This run uses the IHP SG13G2 PDK with a modified .lib file. The gates' delay, capacitance and power values were changed, so the results differ from those of the original IHP SG13G2. The other PDK files (.lef, .gds, wire RC) are unchanged.

--- src/rtl/mxv_pkg.sv ---
// mxv_pkg: shared types, constants and helpers for the MxV sequencer.
//   seq_state_t - sequencer FSM state encoding
//   MAX_N       - largest supported matrix dimension (rows = cols = N)
//   DATA_W      - unsigned element width
//   ACC_W       - accumulator / result width (>= 2*DATA_W + clog2(MAX_N))
//   n_valid()   - 1 when 1 <= n <= MAX_N
package mxv_pkg;

  localparam int MAX_N  = 8;
  localparam int DATA_W = 8;
  localparam int ACC_W  = 20;
  localparam int IDX_W  = $clog2(MAX_N);
  localparam int N_W    = 4;  // width of the n_size port and of the element counters

  typedef enum logic [2:0] {
    S_IDLE,
    S_VLOAD,
    S_ROW,
    S_DRAIN,
    S_EMIT,
    S_FIN
  } seq_state_t;

  function automatic logic n_valid(input logic [N_W-1:0] n);
    return (n >= N_W'(1)) && (n <= N_W'(MAX_N));
  endfunction

endpackage

--- src/rtl/mxv_mac_unit.sv ---
// mxv_mac_unit: registered unsigned multiply-accumulate.
//   clk, rst - clock, synchronous active-high reset
//   clr      - synchronous clear of the accumulator (wins over en)
//   en       - add a*b into the accumulator this cycle
//   a, b     - DATA_W-bit unsigned operands
//   acc      - ACC_W-bit running sum, wraps modulo 2^ACC_W
module mxv_mac_unit
  import mxv_pkg::*;
(
  input  logic              clk,
  input  logic              rst,
  input  logic              clr,
  input  logic              en,
  input  logic [DATA_W-1:0] a,
  input  logic [DATA_W-1:0] b,
  output logic [ACC_W-1:0]  acc
);

  logic [2*DATA_W-1:0] prod;

  assign prod = a * b;

  // NOTE: registers are always written with non-blocking (<=) so every flop
  // samples the pre-edge value of its neighbours, independent of block order.
  always_ff @(posedge clk) begin
    if (rst || clr) begin
      acc <= '0;
    end else if (en) begin
      acc <= acc + ACC_W'(prod);
    end
  end

endmodule

--- src/rtl/mxv_sequencer.sv ---
// mxv_sequencer: computes one matrix-by-vector product per start pulse.
// Loads N vector elements into a register file, then for each row r pops N
// elements from row FIFO r, multiply-accumulates them against the vector and
// hands the row sum to the TX side over valid/ready.
//   clk, rst                  - clock, synchronous active-high reset
//   start, n_size             - begin a product of dimension n_size
//   vec_empty/vec_data/vec_pop - vector FIFO (data valid the cycle after pop)
//   row_sel                   - index of the row FIFO being read
//   row_empty/row_data/row_pop - selected row FIFO (data valid after pop)
//   result_valid/data/ready   - row sum handshake towards the TX framer
//   busy, done, err           - status: running, finished pulse, bad n_size pulse
module mxv_sequencer
  import mxv_pkg::*;
(
  input  logic              clk,
  input  logic              rst,
  input  logic              start,
  input  logic [N_W-1:0]    n_size,
  input  logic              vec_empty,
  input  logic [DATA_W-1:0] vec_data,
  output logic              vec_pop,
  output logic [IDX_W-1:0]  row_sel,
  input  logic              row_empty,
  input  logic [DATA_W-1:0] row_data,
  output logic              row_pop,
  output logic              result_valid,
  output logic [ACC_W-1:0]  result_data,
  input  logic              result_ready,
  output logic              busy,
  output logic              done,
  output logic              err
);

  seq_state_t        state, state_next;
  logic [N_W-1:0]    n_reg;
  logic [N_W-1:0]    pop_cnt;    // pops issued in the current load/row
  logic [N_W-1:0]    col;        // vreg write index (VLOAD) / read index (ROW)
  logic [IDX_W-1:0]  row_q;
  logic              vec_pop_d;  // vec_data is valid this cycle
  logic              row_pop_d;  // row_data is valid this cycle
  logic [DATA_W-1:0] vreg [MAX_N];
  logic              last_row;
  logic              mac_clr;
  logic [ACC_W-1:0]  acc;

  assign last_row = (N_W'(row_q) == n_reg - N_W'(1));

  // NOTE: every signal written here gets a default first, so no path through
  // the case statement can leave one unassigned and infer a latch.
  always_comb begin
    state_next = state;
    vec_pop    = 1'b0;
    row_pop    = 1'b0;
    case (state)
      S_IDLE: begin
        if (start && n_valid(n_size)) state_next = S_VLOAD;
      end
      S_VLOAD: begin
        vec_pop = !vec_empty && (pop_cnt < n_reg);
        if (vec_pop_d && (col == n_reg - N_W'(1))) state_next = S_ROW;
      end
      S_ROW: begin
        row_pop = !row_empty && (pop_cnt < n_reg);
        if (row_pop && (pop_cnt == n_reg - N_W'(1))) state_next = S_DRAIN;
      end
      // The last popped element arrives this cycle; let it accumulate.
      S_DRAIN: state_next = S_EMIT;
      S_EMIT: begin
        if (result_ready) state_next = last_row ? S_FIN : S_ROW;
      end
      S_FIN:   state_next = S_IDLE;
      default: state_next = S_IDLE;
    endcase
  end

  // Accumulator starts each row from zero: on entry from VLOAD and on each
  // accepted result that is followed by another row.
  assign mac_clr = ((state == S_VLOAD) && (state_next == S_ROW)) ||
                   ((state == S_EMIT) && result_ready && !last_row);

  always_ff @(posedge clk) begin
    if (rst) begin
      state     <= S_IDLE;
      n_reg     <= '0;
      pop_cnt   <= '0;
      col       <= '0;
      row_q     <= '0;
      vec_pop_d <= 1'b0;
      row_pop_d <= 1'b0;
      err       <= 1'b0;
      // NOTE: the vector store is a handful of flops, not a RAM, so it is
      // reset explicitly to give a defined all-zero state after rst.
      for (int i = 0; i < MAX_N; i++) vreg[i] <= '0;
    end else begin
      state     <= state_next;
      vec_pop_d <= vec_pop;
      row_pop_d <= row_pop;
      err       <= (state == S_IDLE) && start && !n_valid(n_size);
      case (state)
        S_IDLE: begin
          if (start && n_valid(n_size)) begin
            n_reg   <= n_size;
            pop_cnt <= '0;
            col     <= '0;
            row_q   <= '0;
          end
        end
        S_VLOAD: begin
          if (vec_pop) pop_cnt <= pop_cnt + N_W'(1);
          if (vec_pop_d) begin
            vreg[col[IDX_W-1:0]] <= vec_data;
            col                  <= col + N_W'(1);
          end
          if (state_next == S_ROW) begin
            pop_cnt <= '0;
            col     <= '0;
          end
        end
        S_ROW: begin
          if (row_pop)   pop_cnt <= pop_cnt + N_W'(1);
          if (row_pop_d) col     <= col + N_W'(1);
        end
        S_DRAIN: begin
          if (row_pop_d) col <= col + N_W'(1);
        end
        S_EMIT: begin
          if (result_ready && !last_row) begin
            row_q   <= row_q + IDX_W'(1);
            pop_cnt <= '0;
            col     <= '0;
          end
        end
        S_FIN:   row_q <= '0;
        default: ;
      endcase
    end
  end

  mxv_mac_unit u_mac (
    .clk (clk),
    .rst (rst),
    .clr (mac_clr),
    .en  (row_pop_d),
    .a   (row_data),
    .b   (vreg[col[IDX_W-1:0]]),
    .acc (acc)
  );

  assign row_sel      = row_q;
  assign result_valid = (state == S_EMIT);
  assign result_data  = acc;
  assign busy         = (state != S_IDLE) && (state != S_FIN);
  assign done         = (state == S_FIN);

endmodule

--- config.mk ---
export PLATFORM = ihp-sg13g2
export DESIGN_NAME = mxv_sequencer
export DESIGN_NICKNAME = d
export VERILOG_FILES = /design/src/rtl/mxv_pkg.sv /design/src/rtl/mxv_mac_unit.sv /design/src/rtl/mxv_sequencer.sv
export SDC_FILE = /design/constraint.sdc
export NUM_CORES = 1
export LEC_CHECK = 0
export ABC_AREA = 0
export BUFFER_PORTS_ARGS = -buffer_cell sg13g2_buf_2
export CORE_MARGIN = 35
export CORE_UTILIZATION = 30
export CTS_BUF_LIST = sg13g2_buf_4 sg13g2_buf_8 sg13g2_buf_16
export DETAILED_ROUTE_END_ITERATION = 12
export GPL_TIMING_DRIVEN = 1
export LIB_FILES = /design/modified/sg13g2_stdcell_typ_1p20V_25C.lib
export PLACE_DENSITY = 0.46
export RECOVER_POWER = 25
export SLEW_MARGIN = 20
export SYNTH_ARGS = -nofsm -noshare
export SYNTH_HDL_FRONTEND = slang
export SYNTH_SLANG_ARGS = --single-unit
--- constraint.sdc ---
create_clock -name clk -period 5 [get_ports clk]
set_clock_uncertainty 0.15 [all_clocks]
set_input_delay 0.75 -clock clk [delete_from_list [all_inputs] [get_ports clk]]
set_output_delay 0.75 -clock clk [all_outputs]
set_load 0.005 [all_outputs]
--- ihp-sg13g2_excerpts/config.mk ---
# Excerpt of ihp-sg13g2/config.mk
# The design's config.mk overrides what is set with ?=.
export DONT_USE_CELLS += \
sg13g2_lgcp_1 \
sg13g2_sighold \
sg13g2_slgcp_1 \
sg13g2_dfrbp_2
export CORE_MARGIN ?= 17.5
export PLACE_DENSITY ?= 0.65
export MIN_ROUTING_LAYER    ?= Metal2
export MAX_ROUTING_LAYER    ?= Metal5
--- ihp-sg13g2_excerpts/tech.lef ---
# Excerpt of ihp-sg13g2/lef/sg13g2_tech.lef
LAYER Metal1
  TYPE ROUTING ;
  DIRECTION HORIZONTAL ;
  PITCH 0.42 ;
  WIDTH 0.16 ;
END Metal1
LAYER Metal2
  TYPE ROUTING ;
  DIRECTION VERTICAL ;
  PITCH 0.48 ;
  WIDTH 0.20 ;
END Metal2
LAYER Metal3
  TYPE ROUTING ;
  DIRECTION HORIZONTAL ;
  PITCH 0.42 ;
  WIDTH 0.20 ;
END Metal3
LAYER Metal4
  TYPE ROUTING ;
  DIRECTION VERTICAL ;
  PITCH 0.48 ;
  WIDTH 0.20 ;
END Metal4
LAYER Metal5
  TYPE ROUTING ;
  DIRECTION HORIZONTAL ;
  PITCH 0.42 ;
  WIDTH 0.20 ;
END Metal5
# Excerpt of ihp-sg13g2/lef/sg13g2_stdcell.lef
SITE CoreSite
  CLASS CORE ;
  SIZE 0.48 BY 3.78 ;
END CoreSite
--- ihp-sg13g2_excerpts/setRC.tcl ---
# Excerpt of ihp-sg13g2/setRC.tcl
# Resistance in kohm and capacitance in pF, per um of wire. Final timing uses extracted values instead.
set_layer_rc -layer Metal2 -resistance 2.53519E-03 -capacitance 1.69121E-04
set_layer_rc -layer Metal3 -resistance 1.54329E-03 -capacitance 1.82832E-04
set_layer_rc -layer Metal4 -resistance 6.31424E-04 -capacitance 1.66454E-04
set_layer_rc -layer Metal5 -resistance 6.84051E-04 -capacitance 8.57431E-05
set_wire_rc -signal -resistance 2.07259E-03 -capacitance 1.73072E-04
set_wire_rc -clock -resistance 2.48603E-03 -capacitance 1.44812E-04
--- ihp-sg13g2_excerpts/modified/cells.lib ---
/* Modified .lib (not the original IHP SG13G2 values) */
/* Excerpt of the modified library that the flow read. It holds, for a selection of cell families,
   the type with the most total area after synthesis (run 1). Some cells of the worst setup path
   after layout (run 1) are included. Delay tables are given for some arcs of that path, cut to the
   rows and columns near its slews and loads. Of an arc's conditions, only those that set its delay
   on the path are kept. The other tables are samples, cut to their first index points. Other cells,
   attributes and tables are omitted. */
/* /design/modified/sg13g2_stdcell_typ_1p20V_25C.lib (modified) */
library (sg13g2_stdcell_typ_1p20V_25C) {
  delay_model : table_lookup;
  capacitive_load_unit (1,pf);
  leakage_power_unit : "1pW";
  time_unit : "1ns";
  voltage_unit : "1V";
  nom_voltage : 1.2;
  power_lut_template (POWER_7x7ds1) {
    variable_1 : input_transition_time;
    variable_2 : total_output_net_capacitance;
  }
  lu_table_template (TIMING_DELAY_7x7ds1) {
    variable_1 : input_net_transition;
    variable_2 : total_output_net_capacitance;
  }
  power_lut_template (passive_POWER_7x1ds1) {
    variable_1 : input_transition_time;
  }
  cell (sg13g2_a21oi_1) {
    area : 9.072;
    cell_leakage_power : 149.965;
    pin (Y) {
      direction : "output";
      function : "!((A1*A2)+B1)";
      max_capacitance : 0.3;
    }
    pin (A1) {
      direction : "input";
      capacitance : 0.00268239;
    }
    pin (A2) {
      direction : "input";
      capacitance : 0.00271405;
    }
    pin (B1) {
      direction : "input";
      capacitance : 0.00256168;
    }
  }
  cell (sg13g2_a21oi_2) {
    area : 14.5152;
    pin (Y) {
      direction : "output";
      function : "!((A1*A2)+B1)";
      max_capacitance : 0.6;
      timing () {
        related_pin : "A2";
        timing_sense : negative_unate;
        timing_type : combinational;
        cell_fall (TIMING_DELAY_7x7ds1) {
          index_1 ("0.0186, 0.0966, 0.174");
          index_2 ("0.001, 0.0468");
          values ( \
            "0.0427614, 0.144821", \
            "0.0721355, 0.184078", \
            "0.0909684, 0.217959" \
          );
        }
      }
    }
    pin (A1) {
      direction : "input";
      capacitance : 0.00517361;
    }
    pin (A2) {
      direction : "input";
      capacitance : 0.00541145;
    }
    pin (B1) {
      direction : "input";
      capacitance : 0.0050197;
    }
  }
  cell (sg13g2_and2_1) {
    area : 9.072;
    cell_leakage_power : 194.03;
    pin (X) {
      direction : "output";
      function : "(A*B)";
      max_capacitance : 0.3;
    }
    pin (A) {
      direction : "input";
      capacitance : 0.0020849;
    }
    pin (B) {
      direction : "input";
      capacitance : 0.00207962;
    }
  }
  cell (sg13g2_and4_1) {
    area : 14.5152;
    pin (X) {
      direction : "output";
      function : "(A*B*C*D)";
      max_capacitance : 0.3;
      timing () {
        related_pin : "C";
        timing_sense : positive_unate;
        timing_type : combinational;
        cell_fall (TIMING_DELAY_7x7ds1) {
          index_1 ("0.0966, 0.174, 0.3294");
          index_2 ("0.001, 0.0234, 0.039, 0.0648");
          values ( \
            "0.117307, 0.179658, 0.216759, 0.277229", \
            "0.145354, 0.209349, 0.246483, 0.30695", \
            "0.186391, 0.253614, 0.290873, 0.351476" \
          );
        }
      }
    }
    pin (A) {
      direction : "input";
      capacitance : 0.00194321;
    }
    pin (B) {
      direction : "input";
      capacitance : 0.00204655;
    }
    pin (C) {
      direction : "input";
      capacitance : 0.00204278;
    }
    pin (D) {
      direction : "input";
      capacitance : 0.0020493;
    }
  }
  cell (sg13g2_buf_1) {
    area : 7.2576;
    cell_leakage_power : 283.515;
    pin (X) {
      direction : "output";
      function : "A";
      max_capacitance : 0.3;
      timing () {
        related_pin : "A";
        timing_sense : positive_unate;
        timing_type : combinational;
        cell_fall (TIMING_DELAY_7x7ds1) {
          index_1 ("0.0966, 0.174, 0.3294");
          index_2 ("0.0234, 0.039");
          values ( \
            "0.204676, 0.255002", \
            "0.235388, 0.285872", \
            "0.280208, 0.330555" \
          );
        }
      }
    }
    pin (A) {
      direction : "input";
      capacitance : 0.00224076;
    }
  }
  cell (sg13g2_dfrbpq_1) {
    area : 48.9888;
    cell_leakage_power : 714.722;
    pin (Q) {
      direction : "output";
      function : "IQ";
      max_capacitance : 0.3;
    }
    pin (CLK) {
      direction : "input";
      capacitance : 0.00227114;
      internal_power () {
        rise_power (passive_POWER_7x1ds1) {
          index_1 ("0.0186, 0.0966, 0.174");
          values ( \
            "0.0195528, 0.0188691, 0.0189158" \
          );
        }
      }
    }
    pin (D) {
      direction : "input";
      capacitance : 0.00116409;
    }
    pin (RESET_B) {
      direction : "input";
      capacitance : 0.00417106;
    }
    ff (IQ,IQN) {
      clear : "RESET_B'";
      clocked_on : "CLK";
      next_state : "D";
    }
  }
  cell (sg13g2_dfrbpq_2) {
    area : 50.8032;
    pin (Q) {
      direction : "output";
      function : "IQ";
      max_capacitance : 0.6;
      timing () {
        related_pin : "CLK";
        timing_sense : non_unate;
        timing_type : rising_edge;
        cell_rise (TIMING_DELAY_7x7ds1) {
          index_1 ("0.0186, 0.0966");
          index_2 ("0.0468, 0.078, 0.1296");
          values ( \
            "0.294271, 0.347849, 0.435927", \
            "0.340446, 0.393983, 0.482176" \
          );
        }
      }
    }
    pin (CLK) {
      direction : "input";
      capacitance : 0.00227883;
    }
    pin (D) {
      direction : "input";
      capacitance : 0.00116709;
    }
    pin (RESET_B) {
      direction : "input";
      capacitance : 0.00420719;
    }
    ff (IQ,IQN) {
      clear : "RESET_B'";
      clocked_on : "CLK";
      next_state : "D";
    }
  }
  cell (sg13g2_inv_1) {
    area : 5.4432;
    cell_leakage_power : 116.556;
    pin (Y) {
      direction : "output";
      function : "!(A)";
      max_capacitance : 0.3;
      timing () {
        related_pin : "A";
        timing_sense : negative_unate;
        timing_type : combinational;
        cell_rise (TIMING_DELAY_7x7ds1) {
          index_1 ("0.0186, 0.0966, 0.174");
          index_2 ("0.001, 0.0234");
          values ( \
            "0.024472, 0.101027", \
            "0.0474017, 0.151581", \
            "0.0588566, 0.191626" \
          );
        }
      }
    }
    pin (A) {
      direction : "input";
      capacitance : 0.00237998;
    }
  }
  cell (sg13g2_mux2_1) {
    area : 18.144;
    cell_leakage_power : 357.192;
    pin (X) {
      direction : "output";
      function : "(!S*A0)+(S*A1)";
      max_capacitance : 0.3;
      timing () {
        related_pin : "A0";
        timing_sense : positive_unate;
        timing_type : combinational;
        cell_rise (TIMING_DELAY_7x7ds1) {
          index_1 ("0.0186, 0.0966, 0.174");
          index_2 ("0.001, 0.0234");
          values ( \
            "0.0832059, 0.157582", \
            "0.120608, 0.195335", \
            "0.14606, 0.221728" \
          );
        }
      }
      internal_power () {
        related_pin : "S";
        rise_power (POWER_7x7ds1) {
          index_1 ("0.0186, 0.0966, 0.174");
          index_2 ("0.001, 0.0234, 0.039");
          values ( \
            "0.0144321, 0.0150372, 0.0150809", \
            "0.0142868, 0.0148613, 0.0149542", \
            "0.0142372, 0.0146991, 0.0147971" \
          );
        }
      }
    }
    pin (A0) {
      direction : "input";
      capacitance : 0.00269713;
    }
    pin (A1) {
      direction : "input";
      capacitance : 0.00279807;
    }
    pin (S) {
      direction : "input";
      capacitance : 0.0048988;
    }
  }
  cell (sg13g2_nand2_1) {
    area : 7.2576;
    cell_leakage_power : 110.494;
    pin (Y) {
      direction : "output";
      function : "!(A*B)";
      max_capacitance : 0.3;
    }
    pin (A) {
      direction : "input";
      capacitance : 0.00253962;
    }
    pin (B) {
      direction : "input";
      capacitance : 0.00262075;
    }
  }
  cell (sg13g2_nand2b_1) {
    area : 9.072;
    pin (Y) {
      direction : "output";
      function : "!(!A_N*B)";
      max_capacitance : 0.3;
      timing () {
        related_pin : "A_N";
        timing_sense : positive_unate;
        timing_type : combinational;
        cell_rise (TIMING_DELAY_7x7ds1) {
          index_1 ("0.0966, 0.174, 0.3294");
          index_2 ("0.001, 0.0234");
          values ( \
            "0.111073, 0.196931", \
            "0.138417, 0.22506", \
            "0.176947, 0.266501" \
          );
        }
      }
    }
    pin (A_N) {
      direction : "input";
      capacitance : 0.00197312;
    }
    pin (B) {
      direction : "input";
      capacitance : 0.00266233;
    }
  }
  cell (sg13g2_nor2_1) {
    area : 7.2576;
    cell_leakage_power : 185.749;
    pin (Y) {
      direction : "output";
      function : "!(A+B)";
      max_capacitance : 0.3;
    }
    pin (A) {
      direction : "input";
      capacitance : 0.0035576;
    }
    pin (B) {
      direction : "input";
      capacitance : 0.0034153;
    }
  }
  cell (sg13g2_nor2_2) {
    area : 10.8864;
    pin (Y) {
      direction : "output";
      function : "!(A+B)";
      max_capacitance : 0.3;
      timing () {
        related_pin : "A";
        timing_sense : negative_unate;
        timing_type : combinational;
        cell_rise (TIMING_DELAY_7x7ds1) {
          index_1 ("0.0966, 0.174");
          index_2 ("0.001, 0.0234");
          values ( \
            "0.0815465, 0.177967", \
            "0.0969675, 0.208949" \
          );
        }
      }
    }
    pin (A) {
      direction : "input";
      capacitance : 0.00678988;
    }
    pin (B) {
      direction : "input";
      capacitance : 0.00655705;
    }
  }
  cell (sg13g2_o21ai_1) {
    area : 9.072;
    cell_leakage_power : 198.825;
    pin (Y) {
      direction : "output";
      function : "!((A1+A2)*B1)";
      max_capacitance : 0.3;
      timing () {
        related_pin : "A2";
        timing_sense : negative_unate;
        timing_type : combinational;
        cell_fall (TIMING_DELAY_7x7ds1) {
          index_1 ("0.174, 0.3294");
          index_2 ("0.001, 0.0234");
          values ( \
            "0.0767767, 0.201605", \
            "0.0921078, 0.249093" \
          );
        }
      }
    }
    pin (A1) {
      direction : "input";
      capacitance : 0.0030344;
    }
    pin (A2) {
      direction : "input";
      capacitance : 0.00300654;
    }
    pin (B1) {
      direction : "input";
      capacitance : 0.00288867;
    }
  }
  cell (sg13g2_or2_1) {
    area : 9.072;
    cell_leakage_power : 296.429;
    pin (X) {
      direction : "output";
      function : "(A+B)";
      max_capacitance : 0.3;
    }
    pin (A) {
      direction : "input";
      capacitance : 0.00259219;
    }
    pin (B) {
      direction : "input";
      capacitance : 0.00241198;
    }
  }
  cell (sg13g2_or3_1) {
    area : 12.7008;
    pin (X) {
      direction : "output";
      function : "(A+B+C)";
      max_capacitance : 0.3;
      timing () {
        related_pin : "C";
        timing_sense : positive_unate;
        timing_type : combinational;
        cell_fall (TIMING_DELAY_7x7ds1) {
          index_1 ("0.0186, 0.0966");
          index_2 ("0.001, 0.0234");
          values ( \
            "0.174592, 0.290408", \
            "0.219023, 0.335848" \
          );
        }
      }
    }
    pin (A) {
      direction : "input";
      capacitance : 0.00272394;
    }
    pin (B) {
      direction : "input";
      capacitance : 0.00265401;
    }
    pin (C) {
      direction : "input";
      capacitance : 0.00252323;
    }
  }
  cell (sg13g2_tiehi) {
    area : 7.2576;
    cell_leakage_power : 99.293;
    pin (L_HI) {
      direction : "output";
      function : "1";
    }
  }
  cell (sg13g2_xnor2_1) {
    area : 14.5152;
    cell_leakage_power : 278.517;
    pin (Y) {
      direction : "output";
      function : "!(A^B)";
      max_capacitance : 0.3;
      timing () {
        related_pin : "A";
        timing_sense : positive_unate;
        timing_type : combinational;
        when : "B";
        cell_rise (TIMING_DELAY_7x7ds1) {
          index_1 ("0.0966, 0.174, 0.3294");
          index_2 ("0.001, 0.0234, 0.039, 0.0648");
          values ( \
            "0.10391, 0.172873, 0.216345, 0.287862", \
            "0.125105, 0.195179, 0.238819, 0.31038", \
            "0.155739, 0.228027, 0.271689, 0.343391" \
          );
        }
      }
      timing () {
        related_pin : "A";
        timing_sense : non_unate;
        timing_type : combinational;
        cell_rise (TIMING_DELAY_7x7ds1) {
          index_1 ("0.0966, 0.174");
          index_2 ("0.001, 0.0234, 0.039");
          values ( \
            "0.0819378, 0.218583, 0.308879", \
            "0.0990472, 0.246367, 0.337443" \
          );
        }
      }
      internal_power () {
        related_pin : "B";
        rise_power (POWER_7x7ds1) {
          index_1 ("0.0186, 0.0966, 0.174");
          index_2 ("0.001, 0.0234");
          values ( \
            "0.00835239, 0.00831768", \
            "0.00799834, 0.00816388", \
            "0.0080042, 0.00817851" \
          );
        }
      }
    }
    pin (A) {
      direction : "input";
      capacitance : 0.00483474;
    }
    pin (B) {
      direction : "input";
      capacitance : 0.00437595;
    }
  }
}
(results with the modified .lib)
[The excerpt's cells in the synthesized netlist (run 1)]
Instances and area
  dfrbpq_1: count 108, area of all instances 5290.8 um2
  xnor2_1: count 101, area of all instances 1466.0 um2
  mux2_1: count 59, area of all instances 1070.5 um2
  nand2_1: count 143, area of all instances 1037.8 um2
  o21ai_1: count 109, area of all instances 988.8 um2
  nor2_1: count 123, area of all instances 892.7 um2
  a21oi_1: count 67, area of all instances 607.8 um2
  buf_1: count 72, area of all instances 522.5 um2
  nand2b_1: count 54, area of all instances 489.9 um2
  and2_1: count 27, area of all instances 244.9 um2
  inv_1: count 45, area of all instances 244.9 um2
  or2_1: count 16, area of all instances 145.2 um2
  or3_1: count 11, area of all instances 139.7 um2
  and4_1: count 8, area of all instances 116.1 um2
  a21oi_2: count 4, area of all instances 58.1 um2
  nor2_2: count 5, area of all instances 54.4 um2
  tiehi: count 1, area of all instances 7.3 um2
  other types (24): count 338, area of all instances 4108.5 um2
  all cells: count 1291, area of all instances 17486.1 um2

[Slew, load and delay along the final worst setup path (run 1)]
Loads are pin plus wire capacitance. Wire resistance can move a delay away from a plain table lookup.
Launch
  path kind: reg-to-reg
  clock arrival at the launching flip-flop: 0.4549 ns
Arcs
  dfrbpq_2: arc CLK->Q, transitions rise->rise, wire delay to the input 0.0000 ns, slew at the input 0.0468 ns, fanout 7, load capacitance 0.0619 pF, arc delay 0.3364 ns, arrival at the output 0.7912 ns
  buf_8: arc A->X, transitions rise->rise, wire delay to the input 0.0008 ns, slew at the input 0.1624 ns, fanout 8, load capacitance 0.0352 pF, arc delay 0.1848 ns, arrival at the output 0.9768 ns
  buf_1: arc A->X, transitions rise->rise, wire delay to the input 0.0006 ns, slew at the input 0.0523 ns, fanout 8, load capacitance 0.0273 pF, arc delay 0.2027 ns, arrival at the output 1.1802 ns
  nand2b_1: arc A_N->Y, transitions rise->rise, wire delay to the input 0.0005 ns, slew at the input 0.1691 ns, fanout 1, load capacitance 0.0040 pF, arc delay 0.1481 ns, arrival at the output 1.3289 ns
  nand4_1: arc C->Y, transitions rise->fall, wire delay to the input 0.0000 ns, slew at the input 0.0454 ns, fanout 2, load capacitance 0.0081 pF, arc delay 0.1880 ns, arrival at the output 1.5169 ns
  and4_1: arc C->X, transitions fall->fall, wire delay to the input 0.0001 ns, slew at the input 0.1839 ns, fanout 7, load capacitance 0.0333 pF, arc delay 0.2352 ns, arrival at the output 1.7523 ns
  buf_1: arc A->X, transitions fall->fall, wire delay to the input 0.0008 ns, slew at the input 0.1174 ns, fanout 6, load capacitance 0.0257 pF, arc delay 0.2201 ns, arrival at the output 1.9731 ns
  and4_1: arc C->X, transitions fall->fall, wire delay to the input 0.0002 ns, slew at the input 0.1241 ns, fanout 1, load capacitance 0.0037 pF, arc delay 0.1348 ns, arrival at the output 2.1081 ns
  a221oi_1: arc C1->Y, transitions fall->rise, wire delay to the input 0.0000 ns, slew at the input 0.0295 ns, fanout 1, load capacitance 0.0068 pF, arc delay 0.1132 ns, arrival at the output 2.2213 ns
  xnor2_1: arc A->Y, transitions rise->rise, wire delay to the input 0.0001 ns, slew at the input 0.1596 ns, fanout 1, load capacitance 0.0054 pF, arc delay 0.1347 ns, arrival at the output 2.3561 ns
  xnor2_1: arc A->Y, transitions rise->rise, wire delay to the input 0.0000 ns, slew at the input 0.1003 ns, fanout 6, load capacitance 0.0259 pF, arc delay 0.2343 ns, arrival at the output 2.5904 ns
  or3_1: arc B->X, transitions rise->rise, wire delay to the input 0.0004 ns, slew at the input 0.2611 ns, fanout 1, load capacitance 0.0042 pF, arc delay 0.2439 ns, arrival at the output 2.8347 ns
  nand4_1: arc C->Y, transitions rise->fall, wire delay to the input 0.0000 ns, slew at the input 0.0552 ns, fanout 1, load capacitance 0.0074 pF, arc delay 0.1851 ns, arrival at the output 3.0199 ns
  nor2_2: arc A->Y, transitions fall->rise, wire delay to the input 0.0000 ns, slew at the input 0.1636 ns, fanout 4, load capacitance 0.0176 pF, arc delay 0.1760 ns, arrival at the output 3.1959 ns
  nand2_1: arc A->Y, transitions rise->fall, wire delay to the input 0.0002 ns, slew at the input 0.1429 ns, fanout 2, load capacitance 0.0082 pF, arc delay 0.1313 ns, arrival at the output 3.3274 ns
  a221oi_1: arc B1->Y, transitions fall->rise, wire delay to the input 0.0001 ns, slew at the input 0.0990 ns, fanout 1, load capacitance 0.0145 pF, arc delay 0.2576 ns, arrival at the output 3.5850 ns
  o21ai_1: arc A2->Y, transitions rise->fall, wire delay to the input 0.0003 ns, slew at the input 0.2516 ns, fanout 1, load capacitance 0.0104 pF, arc delay 0.1432 ns, arrival at the output 3.7286 ns
  buf_8: arc A->X, transitions fall->fall, wire delay to the input 0.0001 ns, slew at the input 0.0978 ns, fanout 5, load capacitance 0.0346 pF, arc delay 0.1618 ns, arrival at the output 3.8905 ns
  a21o_1: arc A1->X, transitions fall->fall, wire delay to the input 0.0015 ns, slew at the input 0.0434 ns, fanout 2, load capacitance 0.0151 pF, arc delay 0.1487 ns, arrival at the output 4.0406 ns
  nor3_2: arc B->Y, transitions fall->rise, wire delay to the input 0.0002 ns, slew at the input 0.0664 ns, fanout 2, load capacitance 0.0081 pF, arc delay 0.1454 ns, arrival at the output 4.1862 ns
  a21oi_1: arc A1->Y, transitions rise->fall, wire delay to the input 0.0001 ns, slew at the input 0.1182 ns, fanout 1, load capacitance 0.0040 pF, arc delay 0.0934 ns, arrival at the output 4.2797 ns
  o21ai_1: arc A1->Y, transitions fall->rise, wire delay to the input 0.0000 ns, slew at the input 0.0663 ns, fanout 1, load capacitance 0.0090 pF, arc delay 0.1438 ns, arrival at the output 4.4236 ns
  a21oi_2: arc A2->Y, transitions rise->fall, wire delay to the input 0.0001 ns, slew at the input 0.1262 ns, fanout 2, load capacitance 0.0082 pF, arc delay 0.0978 ns, arrival at the output 4.5215 ns
  or3_1: arc C->X, transitions fall->fall, wire delay to the input 0.0001 ns, slew at the input 0.0588 ns, fanout 1, load capacitance 0.0056 pF, arc delay 0.2212 ns, arrival at the output 4.7428 ns
  a21oi_2: arc A2->Y, transitions fall->rise, wire delay to the input 0.0000 ns, slew at the input 0.0662 ns, fanout 1, load capacitance 0.0022 pF, arc delay 0.0750 ns, arrival at the output 4.8178 ns
At the end point
  data arrival time: 4.8178 ns
  required time: 5.1402 ns
  slack: 0.3224 ns

(results with the modified .lib)
==> results of run 1 <==
-- path summary, 6_finish.rpt --
check             startpoint       endpoint  slack (ns)
setup / recovery        flop  u_mac.acc[16]        0.32
hold / removal    vreg[3][5]     vreg[3][5]        0.22
setup reg to reg        flop  u_mac.acc[16]        0.32
hold reg to reg   vreg[3][5]     vreg[3][5]        0.22
-- metal layers --
metal / share of wire [%] / track usage, %
Metal5: 0 / 0
Metal4: 1.4 / 0.0130
Metal3: 47 / 8.40
Metal2: 52 / 11.5
-- logic make-up after synthesis --
| logic type | share of synthesized area [%] |
|---|---|
| AND/OR/NAND/NOR | 29.0 |
| other | 0.0415 |
| buffers and inverters | 7.60 |
| AO/OA/AOI/OAI | 14.7 |
| multiplexers | 7.54 |
| XOR/XNOR | 10.9 |
| flip-flops | 30.3 |
-- cell type report --
type	count	share of cell area (%)
sequential	108	27.5
clock buffer	17	3.89
timing repair buffer	162	6.72
multi-input combinational	1030	56.4
inverter	46	1.31
clock inverter	4	0.113
tie	108	4.07
-- timing repair --
action	in CTS	in global routing
gates resized for setup	0	5
setup buffers	0	10
endpoints found under the setup margin	0	7
-- power breakdown --
part / switching (mW) / internal, mW / total (mW)
Combinational: 0.187 / 0.183 / 0.370
Sequential: 0.00773 / 2.07 / 2.08
Clock: 0.261 / 0.944 / 1.21
-- worst max-delay path: cells and delay by family (launching register included) --
kind	cells	cell delay [ns]
flip-flops	1	0.34
AO/OA/AOI/OAI	8	1.06
buffers and inverters	4	0.76
XOR/XNOR	2	0.36
AND/OR/NAND/NOR	10	1.82
-- cells in the final DEF (no fill, tap or decap), types with 27 or more instances in the layout --
master / n
a21oi_1: 67
buf_1: 121
nand2_1: 143
nor2_1: 123
a22oi_1: 29
nor3_1: 29
tiehi: 108
xnor2_1: 101
a21o_1: 28
dfrbpq_1: 107
nand2b_1: 54
nor2b_1: 57
inv_1: 49
nand3_1: 39
and2_1: 27
nand4_1: 29
o21ai_1: 109
xor2_1: 30
mux2_1: 59
buf_2: 38
-- cells in the mapped netlist, types with 2 or more instances --
library cell / number / area share [%]
nor3_2: 2 / 0.19
a221oi_1: 17 / 1.4
buf_8: 7 / 0.94
nand4_1: 29 / 1.8
or4_1: 4 / 0.33
and4_1: 8 / 0.66
buf_1: 72 / 3.0
or3_1: 11 / 0.80
nor2b_1: 57 / 3.0
mux4_1: 6 / 1.3
nor3_1: 29 / 1.5
a21o_1: 28 / 2.0
nand2b_1: 54 / 2.8
and3_1: 16 / 1.2
buf_16: 2 / 0.52
or2_1: 16 / 0.83
nor2_1: 123 / 5.1
a21oi_2: 4 / 0.33
buf_2: 12 / 0.62
a21oi_1: 67 / 3.5
nor4_1: 4 / 0.25
o21ai_1: 109 / 5.7
nand3b_1: 7 / 0.51
xor2_1: 30 / 2.5
mux2_1: 59 / 6.1
nand3_1: 39 / 2.0
a22oi_1: 29 / 1.8
and2_1: 27 / 1.4
inv_1: 45 / 1.4
nor2b_2: 3 / 0.22
dfrbpq_1: 108 / 30
buf_4: 12 / 1.0
nor2_2: 5 / 0.31
xnor2_1: 101 / 8.4
nand2_1: 143 / 5.9
==> flow_summary.json, run 1 <==
{
  "worstSetupPathType": "flop to flop",
  "cap_violations": 0,
  "netlist_instances": 1291,
  "grt_pass1_wl_mm": 56.8,
  "grt_util_all_layers_pct": 4.90,
  "n_tap_cell": 0,
  "post-route-min-period_ns": 4.68,
  "grt_start_max_net_pins": 17,
  "grt_pass1_vias": 8824,
  "leakage_nw": 4180,
  "end_kind": "flop",
  "largestRegisters": "vreg x64, u_mac.acc x20",
  "dp_hpwl_mm": 29.2,
  "largest_reg_flops": 64,
  "r2r_cells": 24,
  "area_growth_pct": 10.1,
  "slew_violations": 0,
  "yosysWarnings": 1,
  "overflow": 0,
  "drive_gt1_share_pct": 5.22,
  "worst_hold_slack_ns": 0.222,
  "finalHoldViolations": 0,
  "ios": 55,
  "clock.fmax_mhz": 214,
  "setup_tns_ns": 0,
  "first_iter_violations": 314,
  "ys_types": 41,
  "multiInputGateArea_mm2": 0.0109,
  "nets": 1499,
  "rows": 63,
  "fin_ws_ns": 0.322,
  "stdcell_area_mm2": 0.0193,
  "dpl_cell_area_mm2": 0.0184,
  "viasPerCell": 5.90,
  "hold_path_depth": 2,
  "htree_levels": 4,
  "path_cells": "buf_8, buf_1, nand2b_1, nand4_1, and4_1, buf_1, and4_1, a221oi_1, xnor2_1, xnor2_1, or3_1, nand4_1, nor2_2, nand2_1, a221oi_1, o21ai_1, buf_8, a21o_1, nor3_2, a21oi_1, o21ai_1, a21oi_2, or3_1, a21oi_2",
  "initial_utilization_pct": 30.5,
  "slowest_delay_ns": 0.34,
  "gp_congestion": 0.491,
  "root_buffer": "buf_8",
  "worst_pin_slew_ns": 0.752,
  "portBuffers": 54,
  "wl_metal2_mm": 19.0,
  "hp-class": "flop to flop",
  "finalSetupViolations": 0,
  "antenna_found_initial": 0,
  "drc": 0,
  "ir_drop_uv": 1930,
  "ys_seq_area_share_pct": 30.3,
  "place_inst": 1444,
  "clkSlewWorstSetupHoldPaths_ns": 0.05,
  "pre_cts_slack_ns": 0.0575,
  "status": "complete, but fails checks",
  "drt_first_pass_iters": 4,
  "synthFlopType": "dfrbpq_1",
  "core_area_mm2": 0.0574,
  "violations": "max-fanout violations",
  "cts_made_buffers": 17,
  "cts_max_path_buffers": 2,
  "insertion_delay_ns": 0.46,
  "critPathLaunchType": "flop",
  "cts_tree": "done",
  "syn_area_mm2": 0.0175,
  "max_slew_margin_pct": 70.0,
  "total_power_mw": 3.66,
  "wl_metal3_mm": 17.1,
  "drtAntennaViolNets": 0,
  "die_y_um": 311,
  "dieArea_mm2": 0.0970,
  "worstPathRequired_ns": 5.14,
  "vias": 8699,
  "avgSynthCellArea_um2": 13.5,
  "ys_ff_latch": 108,
  "critPathSlowestCell": "dfrbpq_2",
  "fin_crit_sh_pct": 93.6,
  "power_density_mw_per_mm2": 190,
  "nFillCells": 3871,
  "finish.utilization_pct": 33.6,
  "metal4WireLength_um": 499,
  "antenna_cells": 0,
  "cts_sinks": 108,
  "top_register": "vreg",
  "drv_fanout": 1,
  "cp_max_fo": 8,
  "stdcell_count": 1475,
  "cts_hold_buf": 0,
  "wirelength_mm": 36.6,
  "dieWidth_um": 311,
  "wl_per_cell_um": 24.8,
  "arrival_ns": 4.82,
  "regArea_mm2": 0.00529
}
No activity file was read; power rests on OpenSTA's default activity.
==> run 2, diff against run 1 <==
--- a/config.mk
+++ b/config.mk
@@ -11,10 +11,12 @@
 export CORE_UTILIZATION = 30
 export CTS_BUF_LIST = sg13g2_buf_4 sg13g2_buf_8 sg13g2_buf_16
 export DETAILED_ROUTE_END_ITERATION = 12
+export GPL_ROUTABILITY_DRIVEN = 0
 export GPL_TIMING_DRIVEN = 1
 export LIB_FILES = /design/modified/sg13g2_stdcell_typ_1p20V_25C.lib
 export PLACE_DENSITY = 0.46
 export RECOVER_POWER = 25
+export REMOVE_ABC_BUFFERS = 1
 export SLEW_MARGIN = 20
 export SYNTH_ARGS = -nofsm -noshare
 export SYNTH_HDL_FRONTEND = slang
(results with the modified .lib)
==> flow_summary.json, run 2 (same netlist as run 1, synthesis figures left out) <==
{
  "regArea_mm2": 0.00530,
  "multiInputGateArea_mm2": 0.0109,
  "viasPerCell": 5.90,
  "grt_pass1_vias": 8855,
  "grt_util_all_layers_pct": 4.95,
  "cts_max_path_buffers": 2,
  "core_area_mm2": 0.0574,
  "clkSlewWorstSetupHoldPaths_ns": 0.05,
  "end_kind": "flop",
  "htree_levels": 4,
  "fin_crit_sh_pct": 91.6,
  "final_cell_mix": "nand2_1, buf_1, nor2_1",
  "violations": "max-fanout violations",
  "post-route-min-period_ns": 4.58,
  "finish.utilization_pct": 33.8,
  "ir_drop_uv": 3810,
  "cts_made_buffers": 17,
  "layout_commonest_cell": "nand2_1",
  "max_slew_margin_pct": 75.5,
  "root_buffer": "buf_8",
  "largestRegisters": "vreg x64, u_mac.acc x20",
  "setup_tns_ns": 0,
  "cts_tree": "done",
  "antenna_found_initial": 0,
  "slew_violations": 0,
  "worstPathRequired_ns": 5.15,
  "portBuffers": 54,
  "drc": 0,
  "dieArea_mm2": 0.0970,
  "status": "complete, but fails checks",
  "leakage_nw": 4170,
  "cts_sinks": 108,
  "finalHoldViolations": 0,
  "hp-class": "flop to flop",
  "area_growth_pct": 10.8,
  "rows": 63,
  "critPathSlowestCell": "dfrbpq_2",
  "arrival_ns": 4.73,
  "place_inst": 1453,
  "wirelength_mm": 37.1,
  "stdcell_count": 1484,
  "n_tap_cell": 0,
  "worst_pin_slew_ns": 0.614,
  "nFillCells": 3878,
  "slowest_delay_ns": 0.31,
  "wl_per_cell_um": 25.0,
  "clock.fmax_mhz": 218,
  "drive_gt1_share_pct": 5.39,
  "power_density_mw_per_mm2": 189,
  "vias": 8760,
  "cp_max_fo": 8,
  "ios": 55,
  "initial_utilization_pct": 30.5,
  "finalSetupViolations": 0,
  "nets": 1508,
  "cap_violations": 0,
  "overflow": 0,
  "largest_reg_flops": 64,
  "dieWidth_um": 311,
  "insertion_delay_ns": 0.46,
  "grt_start_max_net_pins": 17,
  "drv_fanout": 1,
  "drtAntennaViolNets": 0,
  "die_y_um": 311,
  "antenna_cells": 0,
  "cts_hold_buf": 0,
  "top_register": "vreg",
  "drt_first_pass_iters": 4,
  "first_iter_violations": 405,
  "critPathLaunchType": "flop",
  "rsz0062_at_grt": "false",
  "dp_hpwl_mm": 30.0,
  "worstSetupPathType": "flop to flop",
  "grt_pass1_wl_mm": 57.1,
  "path_cells": "buf_4, mux2_1, mux4_1, buf_1, nand2_1, xor2_1, xnor2_1, xor2_1, mux2_2, and4_1, or4_1, or3_1, nand4_1, nand3_1, o21ai_1, buf_4, a21oi_2, nor2_2, a221oi_1, o21ai_1, a21oi_1, xnor2_1, nor2_2",
  "total_power_mw": 3.66
}
==> run 2: cell count changes in the layout (fill, tap and decap cells not counted), moves of 2 or more <==
cell	delta
buf_1	+10
buf_2	-5
buf_4	+2
buf_8	+2
dfrbpq_1	-2
dfrbpq_2	+2
==> run 2: where the power goes <==
group	total, mW	internal (mW)	switching, mW
Clock	1.20	0.945	0.254
Combinational	0.377	0.188	0.188
Sequential	2.08	2.07	0.00814
Total	3.66	3.21	0.451
==> run 2: final timing paths <==
kind | start | to | slack [ns] | cells past startpoint
setup / recovery | flop | u_mac.acc[17] | 0.42 | 23
hold / removal | vreg[3][1] | vreg[3][1] | 0.22 | 2
hold reg to reg | vreg[3][1] | vreg[3][1] | 0.22 | 2
setup reg to reg | flop | u_mac.acc[17] | 0.42 | 23
==> run 2: timing repair <==
item,in CTS,in global routing
setup buffers,0,10
gates resized for setup,0,10
setup endpoints to repair,0,7
==> run 2: through the flow <==
step                worst slack (ns)  instance area [µm²]  hold slack [ns]
global route                  0.0169                19400            0.238
global placement               0.294                18500            0.202
CTS                            0.172                19300            0.225
detailed placement             0.237                18500            0.205
floorplan                      0.570                17200            0.183
finish                         0.422                19400            0.220
==> run 2: final cells by class <==
cell class                      count  area share [%]
Clock buffer                       17            3.87
Inverter                           46            1.30
Tie cell                          108            4.05
Sequential cell                   108            27.3
Clock inverter                      4           0.112
Multi-Input combinational cell   1030            56.1
Timing Repair Buffer              171            7.21
==> run 2: worst max-delay path: cells and delay by family, from the launching register on <==
kind | cells | cell delay [ns]
compound gates | 5 | 0.68
xor+xnor | 4 | 0.60
buf+inv | 3 | 0.66
flops | 1 | 0.31
mux | 3 | 0.77
simple gates | 8 | 1.24
==> run 2: metal layers <==
metal | global-route usage [%] | routed length, µm
Metal3 | 8.36 | 17000
Metal4 | 0 | 433
Metal2 | 11.8 | 19700
Metal5 | 0 | 0
==> run 3, diff against run 2 <==
--- a/config.mk
+++ b/config.mk
@@ -8,15 +8,14 @@
 export ABC_AREA = 0
 export BUFFER_PORTS_ARGS = -buffer_cell sg13g2_buf_2
 export CORE_MARGIN = 35
-export CORE_UTILIZATION = 30
+export CORE_UTILIZATION = 63
 export CTS_BUF_LIST = sg13g2_buf_4 sg13g2_buf_8 sg13g2_buf_16
 export DETAILED_ROUTE_END_ITERATION = 12
 export GPL_ROUTABILITY_DRIVEN = 0
 export GPL_TIMING_DRIVEN = 1
 export LIB_FILES = /design/modified/sg13g2_stdcell_typ_1p20V_25C.lib
-export PLACE_DENSITY = 0.46
+export PLACE_DENSITY = 0.84
 export RECOVER_POWER = 25
-export REMOVE_ABC_BUFFERS = 1
 export SLEW_MARGIN = 20
 export SYNTH_ARGS = -nofsm -noshare
 export SYNTH_HDL_FRONTEND = slang
==> constraint.sdc (replaced) <==
create_clock -name clk -period 5.1 [get_ports clk]
set_clock_uncertainty 0.15 [all_clocks]
set_input_delay 0.765 -clock clk [delete_from_list [all_inputs] [get_ports clk]]
set_output_delay 0.765 -clock clk [all_outputs]
set_load 0.005 [all_outputs]
(results with the modified .lib)
==> flow_summary.json, run 3 (same netlist as run 1, synthesis figures left out) <==
{
  "worstPathRequired_ns": 5.26,
  "cap_violations": 0,
  "total_power_mw": 3.55,
  "first_iter_violations": 497,
  "clkSlewWorstSetupHoldPaths_ns": 0.05,
  "cp_max_fo": 8,
  "place_inst": 1425,
  "htree_levels": 4,
  "top_register": "vreg",
  "hold_path_depth": 2,
  "dp_hpwl_mm": 25.9,
  "multiInputGateArea_mm2": 0.0109,
  "finalSetupViolations": 0,
  "hp-class": "flop to flop",
  "drc": 0,
  "reg2reg_to": "u_mac.acc[16]",
  "arrival_ns": 4.92,
  "slew_violations": 0,
  "end_kind": "flop",
  "insertion_delay_ns": 0.46,
  "cts_sinks": 108,
  "antenna_cells": 0,
  "stdcell_area_mm2": 0.0190,
  "dpl_cell_area_mm2": 0.0183,
  "portBuffers": 54,
  "metal4WireLength_mm": 1.58,
  "initial_utilization_pct": 64.6,
  "die_y_um": 237,
  "drtAntennaViolNets": 0,
  "regArea_mm2": 0.00529,
  "drive_gt1_share_pct": 4.97,
  "wl_metal3_mm": 13.7,
  "dieArea_mm2": 0.0560,
  "critPathLaunchType": "flop",
  "fin_ws_ns": 0.339,
  "core_area_mm2": 0.0271,
  "wl_per_cell_um": 22.6,
  "highest_layer": "Metal4",
  "stdcell_count": 1450,
  "final_cell_mix": "nand2_1, nor2_1, o21ai_1",
  "viasPerCell": 6.08,
  "dieWidth_um": 237,
  "ios": 55,
  "n_tap_cell": 0,
  "post-route-min-period_ns": 4.76,
  "leakage_nw": 1000,
  "grt_util_all_layers_pct": 7.70,
  "worst_pin_slew_ns": 0.609,
  "clock.fmax_mhz": 210,
  "status": "complete, but fails checks",
  "power_density_mw_per_mm2": 186,
  "drt_first_pass_iters": 4,
  "area_growth_pct": 8.93,
  "fin_crit_sh_pct": 93.3,
  "cts_max_path_buffers": 2,
  "drv_fanout": 1,
  "max_slew_margin_pct": 75.7,
  "overflow": 0,
  "largestRegisters": "vreg x64, u_mac.acc x20",
  "grt_pass1_wl_mm": 52.1,
  "vias": 8818,
  "ff2ff_setup_slack_ns": 0.34,
  "root_buffer": "buf_8",
  "setup_tns_ns": 0,
  "worstSetupPathType": "flop to flop",
  "cts_made_buffers": 17,
  "finalHoldViolations": 0,
  "pre_cts_slack_ns": 0.298,
  "grt_pass1_vias": 8468,
  "violations": "max-fanout violations",
  "layout_commonest_cell": "nand2_1",
  "antenna_found_initial": 0,
  "nets": 1474,
  "nFillCells": 1376,
  "rows": 43,
  "worstHoldStart": "vreg[2][6]",
  "rsz0062_at_grt": "false",
  "cts_tree": "done",
  "wirelength_mm": 32.8,
  "largest_reg_flops": 64,
  "ir_drop_uv": 9530,
  "wl_metal2_mm": 17.5,
  "min_to": "vreg[2][6]",
  "r2r_cells": 23,
  "grt_start_max_net_pins": 17
}
[run 3: layer usage]
layer   vias up  track usage [%]
Metal5        -                0
Metal1     4666                -
Metal3      282             11.8
Metal4        0           0.0390
Metal2     3870             19.8
[run 3: how the worst max path moves through the flow]
stage                     startpoint             to  slack [ns]
after floorplan                 flop  u_mac.acc[16]        1.01
after global placement          flop  u_mac.acc[17]        0.45
after detailed placement        flop  u_mac.acc[14]        0.30
after CTS                       flop  u_mac.acc[14]        0.25
after global routing            flop  u_mac.acc[16]       0.005
final                           flop  u_mac.acc[16]        0.34
[run 3: cell type report]
class                   instances  area share [%]
clock buffers                  17            3.93
inverters                      46            1.32
multi-input cells            1030            57.0
repair buffers                137            5.72
flip-flops and latches        108            27.8
clock inverters                 4           0.114
tie cells                     108            4.11
[run 3: worst max-delay path, stage by stage (launching register included)]
cell and delay, ns:
dfrbpq_1 0.33, buf_2 0.29, mux2_1 0.22, mux4_1 0.34
buf_1 0.22, nand2_1 0.12, xor2_1 0.14, xnor2_1 0.14
xor2_1 0.22, mux2_2 0.27, and4_1 0.11, or4_1 0.30
o21ai_1 0.17, nand4_1 0.22, nand3_1 0.11, o21ai_1 0.18
buf_1 0.17, a21o_1 0.15, nor3_2 0.14, a21oi_1 0.10
o21ai_1 0.13, a21oi_2 0.09, or3_1 0.22, a21oi_2 0.07
[run 3: per-stage QoR]
step | util, % | hold slack, ns
CTS | 70.3 | 0.223
finish | 70.4 | 0.218
global placement | 67.4 | 0.201
floorplan | - | 0.185
global route | 70.4 | 0.246
detailed placement | 67.4 | 0.205
[run 3: what timing repair did]
item	CTS	global route
hold buffers	0	0
endpoints found under the setup margin	0	6
setup buffers	0	4
resized for setup	0	7
[run 3: where the power goes]
part,switching (mW),internal [mW]
registers,0.00789,2.03
clock network,0.233,0.925
logic,0.178,0.170
